### src/rtl/tour_cmd_sequencer.sv
// Queued move-command sequencer: buffers up to DEPTH commands and issues them to
// RemoteComm one at a time, waiting for transmit-complete and acknowledge on each.
module tour_cmd_sequencer #(
  parameter int         DEPTH      = 8,
  parameter int         TMO_CYCLES = 1000000,
  parameter logic [7:0] ACK_VAL    = 8'hA5
) (
  input  logic                         clk,
  input  logic                         rst_n,
  input  logic                         wr_en,
  input  logic [15:0]                  wr_data,
  input  logic                         clr,
  input  logic                         start,
  input  logic                         abort,
  input  logic                         cmd_snt,
  input  logic                         resp_rdy,
  input  logic [7:0]                   resp,
  output logic [15:0]                  cmd,
  output logic                         snd_cmd,
  output logic                         busy,
  output logic                         done,
  output logic                         err,
  output logic [1:0]                   err_code,
  output logic [$clog2(DEPTH+1)-1:0]   cnt,
  output logic [$clog2(DEPTH+1)-1:0]   idx
);

  localparam int CW = $clog2(DEPTH + 1);
  localparam int AW = (DEPTH > 1) ? $clog2(DEPTH) : 1;
  localparam int TW = $clog2(TMO_CYCLES + 1);

  localparam logic [CW-1:0] CNT_ZERO = {CW{1'b0}};
  localparam logic [CW-1:0] CNT_ONE  = {{(CW-1){1'b0}}, 1'b1};
  localparam logic [CW-1:0] CNT_MAX  = CW'(DEPTH);
  localparam logic [TW-1:0] TMO_ZERO = {TW{1'b0}};
  localparam logic [TW-1:0] TMO_ONE  = {{(TW-1){1'b0}}, 1'b1};
  localparam logic [TW-1:0] TMO_LAST = TW'(TMO_CYCLES - 1);

  localparam logic [1:0] EC_NONE  = 2'b00;
  localparam logic [1:0] EC_NAK   = 2'b01;
  localparam logic [1:0] EC_TMO   = 2'b10;
  localparam logic [1:0] EC_ABORT = 2'b11;

  typedef enum logic [2:0] {
    ST_IDLE      = 3'd0,
    ST_SEND      = 3'd1,
    ST_WAIT_SNT  = 3'd2,
    ST_WAIT_RESP = 3'd3,
    ST_DONE      = 3'd4,
    ST_ERR       = 3'd5
  } state_t;

  state_t         state_r, state_s;
  logic [15:0]    queue_r [DEPTH];
  logic [CW-1:0]  cnt_r, cnt_s;
  logic [CW-1:0]  idx_r, idx_s;
  logic [TW-1:0]  tmo_r, tmo_s;
  logic [15:0]    cmd_r, cmd_s;
  logic           snd_cmd_r, snd_cmd_s;
  logic           busy_r, busy_s;
  logic           done_r, done_s;
  logic           err_r, err_s;
  logic [1:0]     err_code_r, err_code_s;
  logic           wr_s;

  // Command storage; contents are don't-care after reset since cnt gates every read
  always_ff @(posedge clk) begin
    if (wr_s) begin
      queue_r[cnt_r[AW-1:0]] <= wr_data;
    end
  end

  // Next-state and next-output decode for the sequencer
  always_comb begin
    state_s    = state_r;
    cnt_s      = cnt_r;
    idx_s      = idx_r;
    tmo_s      = tmo_r;
    cmd_s      = cmd_r;
    snd_cmd_s  = 1'b0;
    done_s     = done_r;
    err_s      = err_r;
    err_code_s = err_code_r;
    wr_s       = 1'b0;
    case (state_r)
      ST_IDLE, ST_DONE, ST_ERR: begin
        if (clr) begin
          state_s    = ST_IDLE;
          cnt_s      = CNT_ZERO;
          idx_s      = CNT_ZERO;
          done_s     = 1'b0;
          err_s      = 1'b0;
          err_code_s = EC_NONE;
        end else if (start) begin
          idx_s      = CNT_ZERO;
          err_s      = 1'b0;
          err_code_s = EC_NONE;
          if (cnt_r == CNT_ZERO) begin
            state_s = ST_DONE;
            done_s  = 1'b1;
          end else begin
            state_s = ST_SEND;
            done_s  = 1'b0;
          end
        end else if (wr_en && (cnt_r < CNT_MAX)) begin
          wr_s  = 1'b1;
          cnt_s = cnt_r + CNT_ONE;
        end else begin
          state_s = state_r;
        end
      end
      ST_SEND: begin
        if (abort) begin
          state_s    = ST_ERR;
          err_s      = 1'b1;
          err_code_s = EC_ABORT;
        end else begin
          cmd_s     = queue_r[idx_r[AW-1:0]];
          snd_cmd_s = 1'b1;
          tmo_s     = TMO_ZERO;
          state_s   = ST_WAIT_SNT;
        end
      end
      ST_WAIT_SNT: begin
        if (abort) begin
          state_s    = ST_ERR;
          err_s      = 1'b1;
          err_code_s = EC_ABORT;
        end else if (cmd_snt) begin
          tmo_s   = TMO_ZERO;
          state_s = ST_WAIT_RESP;
        end else if (tmo_r == TMO_LAST) begin
          state_s    = ST_ERR;
          err_s      = 1'b1;
          err_code_s = EC_TMO;
        end else begin
          tmo_s = tmo_r + TMO_ONE;
        end
      end
      ST_WAIT_RESP: begin
        if (abort) begin
          state_s    = ST_ERR;
          err_s      = 1'b1;
          err_code_s = EC_ABORT;
        end else if (resp_rdy) begin
          if (resp == ACK_VAL) begin
            idx_s = idx_r + CNT_ONE;
            if (idx_s == cnt_r) begin
              state_s = ST_DONE;
              done_s  = 1'b1;
            end else begin
              state_s = ST_SEND;
            end
          end else begin
            state_s    = ST_ERR;
            err_s      = 1'b1;
            err_code_s = EC_NAK;
          end
        end else if (tmo_r == TMO_LAST) begin
          state_s    = ST_ERR;
          err_s      = 1'b1;
          err_code_s = EC_TMO;
        end else begin
          tmo_s = tmo_r + TMO_ONE;
        end
      end
      default: begin
        state_s = ST_IDLE;
        done_s  = 1'b0;
        err_s   = 1'b0;
      end
    endcase
    busy_s = (state_s == ST_SEND) || (state_s == ST_WAIT_SNT) || (state_s == ST_WAIT_RESP);
  end

  // State and output registers
  always_ff @(posedge clk or negedge rst_n) begin
    if (!rst_n) begin
      state_r    <= ST_IDLE;
      cnt_r      <= CNT_ZERO;
      idx_r      <= CNT_ZERO;
      tmo_r      <= TMO_ZERO;
      cmd_r      <= 16'h0000;
      snd_cmd_r  <= 1'b0;
      busy_r     <= 1'b0;
      done_r     <= 1'b0;
      err_r      <= 1'b0;
      err_code_r <= EC_NONE;
    end else begin
      state_r    <= state_s;
      cnt_r      <= cnt_s;
      idx_r      <= idx_s;
      tmo_r      <= tmo_s;
      cmd_r      <= cmd_s;
      snd_cmd_r  <= snd_cmd_s;
      busy_r     <= busy_s;
      done_r     <= done_s;
      err_r      <= err_s;
      err_code_r <= err_code_s;
    end
  end

  assign cmd      = cmd_r;
  assign snd_cmd  = snd_cmd_r;
  assign busy     = busy_r;
  assign done     = done_r;
  assign err      = err_r;
  assign err_code = err_code_r;
  assign cnt      = cnt_r;
  assign idx      = idx_r;

endmodule

### config.mk
export PLATFORM = asap7
export DESIGN_NAME = tour_cmd_sequencer
export DESIGN_NICKNAME = d
export VERILOG_FILES = /design/src/rtl/tour_cmd_sequencer.sv
export SDC_FILE = /design/constraint.sdc
export NUM_CORES = 1
export LEC_CHECK = 0
export ABC_AREA = 1
export BUFFER_PORTS_ARGS = -buffer_cell BUFx2_ASAP7_75t_R
export CORE_ASPECT_RATIO = 1.1
export CORE_UTILIZATION = 63
export CORNER = WC
export CTS_BUF_LIST = BUFx4_ASAP7_75t_R BUFx8_ASAP7_75t_R
export CTS_CLUSTER_DIAMETER = 5
export DETAILED_ROUTE_END_ITERATION = 7
export PLACE_DENSITY = 0.84
export SYNTH_ARGS = -nofsm -noshare
export SYNTH_HDL_FRONTEND = slang
export SYNTH_SLANG_ARGS = --single-unit
### constraint.sdc
# times in ps, capacitances in fF
create_clock -name clk -period 580 [get_ports clk]
set_clock_uncertainty 15 [all_clocks]
set_input_delay 29 -clock clk [delete_from_list [all_inputs] [get_ports clk]]
set_output_delay 29 -clock clk [all_outputs]
set_load 2 [all_outputs]
Word level (Yosys, flattened, before mapping)
Memory sizes are Yosys's and may differ from the RTL's. A register that Yosys moved wholly into a read port is not among the register bits.
Index checks and enable logic that the tools add are counted.
{"block": "totals", "register_bits": 37, "ram_bits": 128, "in_bits": 32, "output_inout_bits": 30, "word_cells": 122, "n_memories": 1}
{"block": "classes", "addsub": 3, "magnitude_cmp": 1, "n_eq_ne": 23, "n_mux": 64, "bitwise_logic": 2, "reduce_logical": 19}
{"memory": "queue_r", "depth": 8, "word_bits": 16, "read_ports": 1, "rd_ports_with_merged_regs": 1, "wr": 1, "line": "54", "rtl": "logic [15:0] queue_r [DEPTH];"}
{"operator": "20-bit two-way mux", "n": 6}
{"operator": "20-bit case mux with 3 select lines", "n": 1}
{"operator": "3-bit two-way mux", "n": 11}
{"operator": "4-bit two-way mux", "n": 8}
{"operator": "1-bit two-way mux", "n": 24}
{"operator": "20-bit by 1-bit adder with 20-bit output, second input constant", "n": 1}
{"operator": "20-bit == test, second input constant", "n": 1}
{"operator": "2-bit two-way mux", "n": 9}
{"operator": "2-bit inequality test, second input constant", "n": 9}
{"operator": "5-bit AND reduction", "n": 3}
{"operator": "3-bit by 2-bit == test with 1-bit output, second input constant", "n": 4}
{"operator": "3-bit case mux with 4 select lines", "n": 1}
{"operator": "4-bit by 1-bit adder with 4-bit output, second input constant", "n": 2}
{"operator": "8-bit == test, second input constant", "n": 1}
{"operator": "2-bit case mux with 4 select lines", "n": 1}
{"operator": "4-bit case mux with 2 select lines", "n": 1}
{"operator": "3-bit by 1-bit == test with 1-bit output, second input constant", "n": 2}
{"operator": "3-bit == test, second input constant", "n": 2}
{"operator": "3-bit inequality test, second input constant", "n": 2}
{"operator": "6-bit AND reduction", "n": 1}
{"operator": "4-bit == test", "n": 1}
{"operator": "4-bit logical NOT", "n": 1}
{"operator": "4-bit < comparator, second input constant", "n": 1}
{"operator": "4-bit inequality test, second input constant", "n": 1}
{"operator": "15 further kinds", "n": 18}

Longest topological paths before layout
Gate-level depths: netlist of the first run.
{"block": "logic_depth", "word_depth": 10, "mapped_depth": 10, "ltp_nobuf": 10}

Least setup slack after synthesis of the first run
No wires, ideal clock.
{"block": "synth_path", "kind": "reg2reg", "from": "register state_r[1]", "to": "register tmo_r[9]", "arrival_time_ps": 448.2, "required_ps": 530.8, "slack_ps": 82.7, "path_stages_with_launch": 10, "period_less_slack_ps": 497.3, "path_cell_list": "DFFASRHQNx1 INVx4 NAND2x2 NOR2x2 AOI21x1 NAND2x2 NOR2x2 INVx6 OA21x2 OA21x2"}
{"block": "synth_between", "elab_chain_cells": 3}
{"element": "start: declaration", "line": "53", "rtl": "state_t state_r, state_s;"}
{"element": "start signal: assignment", "line": "190", "rtl": "state_r <= state_s;"}
{"element": "3-bit by 2-bit == test with 1-bit output / 3-bit by 1-bit == test with 1-bit output (equally long branches)", "line": "85", "rtl": "case (state_r)"}
{"element": "2-bit inequality test (no source line) / 3-bit nonzero test (equally long branches)"}
{"element": "5-bit AND reduction (no source line)"}
{"element": "end signal: assignment", "line": "193", "rtl": "tmo_r <= tmo_s;"}
{"element": "end: declaration", "line": "57", "rtl": "logic [TW-1:0] tmo_r, tmo_s;"}
Several ways; a longest one is shown, not always the timed one.
A chain may end at the register's enable or synchronous reset.

Worst setup path in the final report of the first run
{"block": "layout_path", "from": "register state_r[2]", "to": "memory queue_r[1][7]"}
{"block": "layout_between", "elab_chain_cells": 5}
{"element": "3-bit == test / 3-bit logical NOT (equally long branches)", "line": "85"}
{"element": "3-bit OR reduction *", "line": "85"}
{"element": "1-bit two-way mux *", "line": "85"}
{"element": "1-bit two-way mux *", "line": "68", "rtl": "if (wr_s) begin"}
{"element": "1-bit two-way mux (implied by the code) *", "line": "69", "rtl": "queue_r[cnt_r[AW-1:0]] <= wr_data;"}
{"element": "end: declaration", "line": "54"}
Mark *: on every way between the ends. The rest lies on a longest branch, timed or not.

==> results.toml, run 1 <==
[worst_hold_path]
hold_class = "primary input to flip-flop"
hold_start = "abort"

[synthesis]
yosys_register_bits = 181
yosysSeqAreaShare_pct = 42.64
netlist_top_cells_area = "DFFHQNx1 28%, DFFASRHQNx1 15%, AO21x1 10%, NAND2x1 7.4%, NOR2x1 7.4%"
synth_comb_area_leader = "compound AO/OA/AOI/OAI gates"
yosys.area_share.adder_pct = 0
synth_cells = 1025
synth_area_um2 = 134.6
synth_xor_area_share_pct = 0.4764
syn_area_per_cell_um2 = 0.1314
netlist.area_leader.share_pct = 27.72
synthSimpleGateAreaFrac_pct = 23.25
yosysTopAreaCell = "DFFHQNx1"
synth_flop_cell = "DFFHQNx1"
async_flop_share_pct = 29.28
yosysWarnings = 1
synth_compound_area_share_pct = 26.37
synth_cell_types = 40

[die]
design.core.area_um2 = 209.8
die_height_um = 17.33
rows = 56
ios = 62
die_w_um = 15.94
start_util_pct = 64.17
die-area_um2 = 276.2

[sta]
slew_viol_final = 0
fin_tns_setup_ps = 0
fin_crit_ps = 553.3
rsz0062_at_grt = "no"
worst_pin_slew_ps = 232.4
timing.slew.headroom_pct = 27.37
period_share_pct = 95.39
fmax_ghz = 1.807
finalWorstSetupSlack_ps = 26.75
hold_viol_final = 0
setup_violations = 0

[global_route]
track_usage_pct = 11.86
grt_pass1_vias = 8810
grt_pass1_wl_um = 4254
grt_max_degree = 40
grt_overflow = 0

[detailed_routing]
postRouteWirelength_um = 2628
first_pass_iters = 4
vias = 9499
drt-initial-drc-count = 244
drc_errors = 0
wl_per_cell_um = 1.960
ant_nets = 0
via_per_inst = 7.084

[clock_tree]
cts_tree = "built"
numCtsBuffers = 17
h-tree-depth = 4
insertion_delay_ps = 117
clk_path_buf_depth = 2
clock_sinks = 181
cts-root-buf = "BUFx4"
post-cts-setup-buffer-count = 0
path_clk_slew_ps = 31

[final_layout]
nets = 1248
drive_above_1_share_pct = 28.48
layout.cells.non_filler = 1341
area_delta_synth_final_pct = 13.64
multi_input_area_um2 = 67.45
final_area_um2 = 153.0
n_fill_cell = 1120
n_antenna_cell = 0
regArea_um2 = 57.42

[power]
pwr_density_cell_nw_per_um2 = 6235
ir_worst_vdd_mv = 2.317
leakage_nw = 1827

[critical_path]
cp.arrival_ps = 649
startpoint = "state_r[2]"
reg2reg_from = "state_r[2]"
path_max_fanout = 32
critPathLaunchType = "flip-flop"
critical_path_class = "flip-flop to flip-flop"
cp-end-kind = "flip-flop"
crit_required_ps = 675

[placement]
gp_congestion = 0.5951
placed_area_um2 = 142.8
dp_cells = 1228
portBuffers = 61
place_hpwl_um = 1791
pre_cts_ws_ps = 57.43

[run_status]
status = "complete, no violations"

[flow_run]
cap_viol_max_count = 0
[report_power, final]
| part | internal [mW] | switching, mW |
|---|---|---|
| Clock | 0.0906 | 0.104 |
| Sequential | 0.397 | 0.0502 |
| Combinational | 0.158 | 0.153 |
| Total | 0.645 | 0.307 |
[timing repair]
action,in CTS,in global routing
hold buffers,79,2
endpoints found under the setup margin,0,0
hold endpoints to repair,184,5
[Yosys cell counts (all sizes together) (2+ instances only)]
master and instances:
OAI22 17, XNOR2 2, NAND2 120, AOI211 4
NOR2 122, XOR2 2, OR3 18, AOI21 24
AND4 11, AOI221 12, AND2 17, OAI21 26
OA211 8, NOR3 6, OR4 3, DFFHQN 128
INV 114, DFFASRHQN 53, OA21 81, BUF 53
NAND3 8, AND3 26, AO21 167
[area by class of cell]
cell class	instances	area share, %
multi-input cells	676	44.08
flip-flops and latches	181	37.52
repair buffers	173	8.528
inverters	114	3.449
well taps	112	2.134
clock buffers	19	2.077
tie cells	53	1.515
clock inverters	13	0.6956
[through the flow]
step / util [%] / hold slack (ps) / power [mW]
floorplan: - / -14.25 / 0.6995
global placement: 68.05 / 53.72 / 0.7492
detailed placement: 68.05 / 53.61 / 0.7532
CTS: 72.85 / 0.2034 / 0.9527
global route: 72.92 / 9.341 / 0.9818
finish: 72.92 / 10.77 / 0.9541
[metal layers]
metal	track usage [%]	up-vias	wire, µm
M2	27.92	5151	920
M7	0	-	0
M3	25.27	561	1363
M1	-	3727	-
M5	2.422	0	56
M6	0	0	0
M4	2.102	60	288
[cell usage in the layout (no fill, tap or decap), types with 12 or more instances in the layout]
cell,count
AND2x2,14
AND3x1,25
AO21x1,161
AOI21x1,24
AOI221x1,12
BUFx2,163
BUFx8,17
DFFASRHQNx1,53
DFFHQNx1,128
INVx1,104
NAND2x1,114
NOR2x1,114
OA21x2,81
OAI21x1,26
OAI22x1,17
OR3x1,16
TIEHIx1,53
[path summary, 6_finish.rpt]
kind / endpoint / slack [ps] / cells past startpoint
max in group asynchronous: cmd[0] / 479 / 6
min in group asynchronous: done / 12 / 6
setup reg to reg: queue_r[1][7] / 27 / 9
hold / removal: err / 11 / 5
hold reg to reg: tmo_r[5] / 68 / 1
setup / recovery: queue_r[1][7] / 27 / 9
[worst max-delay path, stage by stage, from the launching register on]
cell and delay (ps):
DFFASRHQNx1 124, INVx1 24, OA21x2 44, NAND2x1 23, NOR2x2 39, NAND2x2 40
NOR2x2 115, NOR2x1 45, AO21x1 40, BUFx2 30
[state kept, by name, indices dropped and copies added (netlist names)]
name and cells:
busy 1, idx 4, cnt 4, queue_r 128, tmo_r 20, err 1, snd_cmd 1, err_code 2
done 1, cmd 16, state_r 3
[kinds of logic after synthesis]
logic type / after synthesis
AO/OA/AOI/OAI: 340
other: 1
XOR/XNOR: 4
flip-flops: 181
buffers and inverters: 167
AND/OR/NAND/NOR: 332
(Power assumes the default switching activity.)
==> inputs of run 2 (changes only) <==
Clock period 580 ps to 520 ps, I/O delays scaled along.
==> results.toml, run 2 (same netlist as run 1, synthesis figures left out) <==
[die]
die-area_um2 = 276.2
ios = 62
design.core.area_um2 = 209.8
die_height_um = 17.33
start_util_pct = 64.17
rows = 56
die_w_um = 15.94

[global_route]
grt_pass1_vias = 8959
grt_overflow = 0
grt_pass1_wl_um = 4289
grt_max_degree = 54
track_usage_pct = 12.02

[clock_tree]
h-tree-depth = 4
path_clk_slew_ps = 31
insertion_delay_ps = 119
cts_tree = "built"
clk_path_buf_depth = 2
numCtsBuffers = 17
clock_sinks = 181
cts-root-buf = "BUFx4"

[sta]
fmax_ghz = 1.977
period_share_pct = 97.30
timing.slew.headroom_pct = 34.34
hold_viol_final = 0
setup_violations = 0
slew_viol_final = 0
fin_crit_ps = 505.9
rsz0062_at_grt = "no"
worst_pin_slew_ps = 210.1
fin_tns_setup_ps = 0

[final_layout]
largest_reg_flops = 128
drive_above_1_share_pct = 29.39
n_antenna_cell = 0
area_delta_synth_final_pct = 14.95
layout.cells.non_filler = 1354
layout_common_cells = "173 x BUFx2, 161 x AO21x1, 128 x DFFHQNx1"
layout_commonest_cell = "BUFx2"
nets = 1261

[detailed_routing]
vias = 9586
drt-initial-drc-count = 180
m4WireLength_um = 252
wl_per_cell_um = 1.956
postRouteWirelength_um = 2648
first_pass_iters = 4
dr_wl_m3_um = 1432
via_per_inst = 7.080
drc_errors = 0
ant_nets = 0
drt-m2-wl_um = 910

[critical_path]
critical_path_class = "flip-flop to flip-flop"
path_max_fanout = 13
crit_required_ps = 592
cp.arrival_ps = 577
critPathLaunchType = "flip-flop"
cp-end-kind = "flip-flop"

[placement]
dp_cells = 1235
place_hpwl_um = 1783
portBuffers = 61
gp_congestion = 0.5946

[run_status]
status = "complete, no violations"

[worst_hold_path]
hold_class = "primary input to flip-flop"

[power]
pwr_density_cell_nw_per_um2 = 6943
ir_worst_vdd_mv = 2.453
leakage_nw = 1867
power_mw = 1.075

[flow_run]
cap_viol_max_count = 0
==> run 2: critical path, cell delays in order, from the launching register on <==
cell	delay, ps
DFFASRHQNx1	117
INVx4	26
NAND2x2	28
NOR2x2	27
AOI21x1	33
NAND2x2	57
INVx5	44
NAND2x1	46
OA21x2	42
OA21x2	31
==> run 2: area by class of cell <==
cell class / count / area (µm²)
multi-input combinational: 676 / 67.45
clock inverter: 14 / 1.720
clock buffer: 18 / 3.076
tap: 112 / 3.266
timing repair buffer: 186 / 14.24
sequential: 181 / 57.42
fill: 1094 / 55.05
tie: 53 / 2.318
inverter: 114 / 5.293
==> run 2: where the power goes <==
group / switching [mW] / total [mW] / internal (mW) / leakage, nW
Sequential: 0.0556 / 0.498 / 0.442 / 519
Combinational: 0.171 / 0.352 / 0.179 / 1270
Clock: 0.123 / 0.224 / 0.101 / 79.2
==> run 2: final timing paths <==
kind	from	end	slack, ps	depth (start not counted)
worst min register to register	cmd[1]	cmd[1]	68	1
worst max-delay path	state_r[1]	tmo_r[9]	14	9
worst max register to register	state_r[1]	tmo_r[9]	14	9
worst min-delay path	abort	err_code[1]	4	6
max in group asynchronous	rst_n	tmo_r[5]	425	6
min in group asynchronous	rst_n	done	14	6
==> run 2: what timing repair did <==
| item | in CTS | in global routing |
|---|---|---|
| setup buffers | 0 | 3 |
| endpoints found under the setup margin | 0 | 3 |
| hold buffers | 84 | 0 |
| endpoints found under the hold margin | 202 | 0 |
==> run 2: metal layers <==
layer	share of wire, %	up-vias	global-route usage (%)
M6	0	0	0
M2	34	5234	26.66
M3	54	526	26.64
M1	-	3753	-
M7	0	-	0
M5	2.0	0	2.261
M4	9.5	73	2.638
==> run 2: stage by stage <==
step                setup slack [ps]  util (%)  cell area [µm²]  hold WS [ps]
global placement               33.52     68.40            143.5         65.32
finish                         14.06     73.76            154.8         4.409
detailed placement             27.66     68.40            143.5         65.92
global route                  0.7294     73.76            154.8        0.2828
CTS                            12.11     73.65            154.5         1.143
floorplan                      22.67         -            136.9        -17.25
==> inputs of run 3 (changes only) <==
Settings changed: ABC_CLOCK_PERIOD_IN_PS from default to 520, RECOVER_POWER from default to 25.
==> results.toml, run 3 (same netlist as run 1, synthesis figures left out) <==
[final_layout]
layout_common_cells = "175 x BUFx2, 161 x AO21x1, 128 x DFFHQNx1"
drive_above_1_share_pct = 29.39
area_delta_synth_final_pct = 14.87
layout_commonest_cell = "BUFx2"
largest_reg_flops = 128
n_antenna_cell = 0
nets = 1261
layout.cells.non_filler = 1354

[die]
die_height_um = 17.33
die_w_um = 15.94
die-area_um2 = 276.2
start_util_pct = 64.17
design.core.area_um2 = 209.8
ios = 62
rows = 56

[critical_path]
critical_path_class = "flip-flop to flip-flop"
r2r_slack_ps = 14
crit_required_ps = 592
critPathLaunchType = "flip-flop"
path_max_fanout = 13
cp.arrival_ps = 577
r2r-end = "tmo_r[9]"
reg2reg_from = "state_r[1]"
r2r_cells = 9
cp-end-kind = "flip-flop"

[sta]
slew_viol_final = 54
fin_tns_setup_ps = 0
worst_pin_slew_ps = 369.2
timing.slew.headroom_pct = -15.36
fmax_ghz = 1.977
fin_crit_ps = 505.9
rsz0062_at_grt = "no"
period_share_pct = 97.30
hold_viol_final = 0
setup_violations = 0

[worst_hold_path]
hold_start = "abort"
worstHoldEndpoint = "err_code[1]"
hold_class = "primary input to flip-flop"
worstHoldPathCells = 6

[global_route]
grt_overflow = 0
grt_max_degree = 54
track_usage_pct = 12.02
grt_pass1_vias = 8959
grt_pass1_wl_um = 4289

[clock_tree]
path_clk_slew_ps = 31
clock_sinks = 181
h-tree-depth = 4
numCtsBuffers = 17
cts-root-buf = "BUFx4"
insertion_delay_ps = 119
clk_path_buf_depth = 2
cts_tree = "built"

[detailed_routing]
postRouteWirelength_um = 2648
via_per_inst = 7.080
drc_errors = 0
ant_nets = 0
drt-initial-drc-count = 180
vias = 9586
wl_per_cell_um = 1.956
first_pass_iters = 4

[run_status]
status = "finished with violations"
violations = "slew limit"

[placement]
place_hpwl_um = 1783
dp_cells = 1235
portBuffers = 61
gp_congestion = 0.5946

[flow_run]
cap_viol_max_count = 0

[power]
leakage_nw = 1864
ir_worst_vdd_mv = 2.453
pwr_density_cell_nw_per_um2 = 6947
[run 3: repair_timing]
action                                  CTS  global route
hold endpoints to repair                202             0
endpoints found under the setup margin    0             3
hold buffers                             84             0
setup buffers                             0             3
[run 3: power by group]
part	internal [mW]	switching [mW]	leakage, nW
registers	0.442	0.0556	519
logic	0.179	0.171	1270
clock network	0.101	0.123	79.2
total	0.723	0.350	1860
[run 3: routing by layer]
layer / routed length, µm / GRT usage, %
M7: 0 / 0
M5: 53 / 2.261
M3: 1432 / 26.64
M2: 910 / 26.66
M4: 252 / 2.638
M6: 0 / 0
[run 3: worst max-delay path by stage]
stage,startpoint,endpoint,slack (ps),cells past startpoint
floorplan,state_r[1],tmo_r[9],23,9
global placement,state_r[1],tmo_r[9],34,9
detailed placement,state_r[1],tmo_r[11],28,10
CTS,tmo_r[14],busy,12,11
global route,state_r[2],queue_r[1][7],0.7,10
finish,state_r[1],tmo_r[9],14,9
[run 3: cell type report]
cell class | instances | area (µm²)
Inverter | 114 | 5.293
Clock buffer | 18 | 3.076
Sequential cell | 181 | 57.42
Timing Repair Buffer | 186 | 14.13
Fill cell | 1096 | 55.17
Clock inverter | 14 | 1.720
Tap cell | 112 | 3.266
Tie cell | 53 | 2.318
Multi-Input combinational cell | 676 | 67.45
[run 3: worst max-delay path, stage by stage (launching register included)]
cell and delay [ps]:
DFFASRHQNx1 117, INVx4 26, NAND2x2 28, NOR2x2 27, AOI21x1 33, NAND2x2 57
INVx5 44, NAND2x1 46, OA21x2 42, OA21x2 31
[run 3: metrics by stage]
step | hold slack, ps | area (µm²) | setup slack, ps | util (%) | power (mW)
2_1_floorplan | -17.25 | 136.9 | 22.67 | - | 0.7801
3_3_place_gp | 65.32 | 143.5 | 33.52 | 68.40 | 0.8359
3_5_place_dp | 65.92 | 143.5 | 27.66 | 68.40 | 0.8402
4_1_cts | 1.143 | 154.5 | 12.11 | 73.65 | 1.074
5_1_grt | 0.2828 | 154.7 | 0.7294 | 73.71 | 1.108
6_report | 4.409 | 154.7 | 14.06 | 73.71 | 1.074
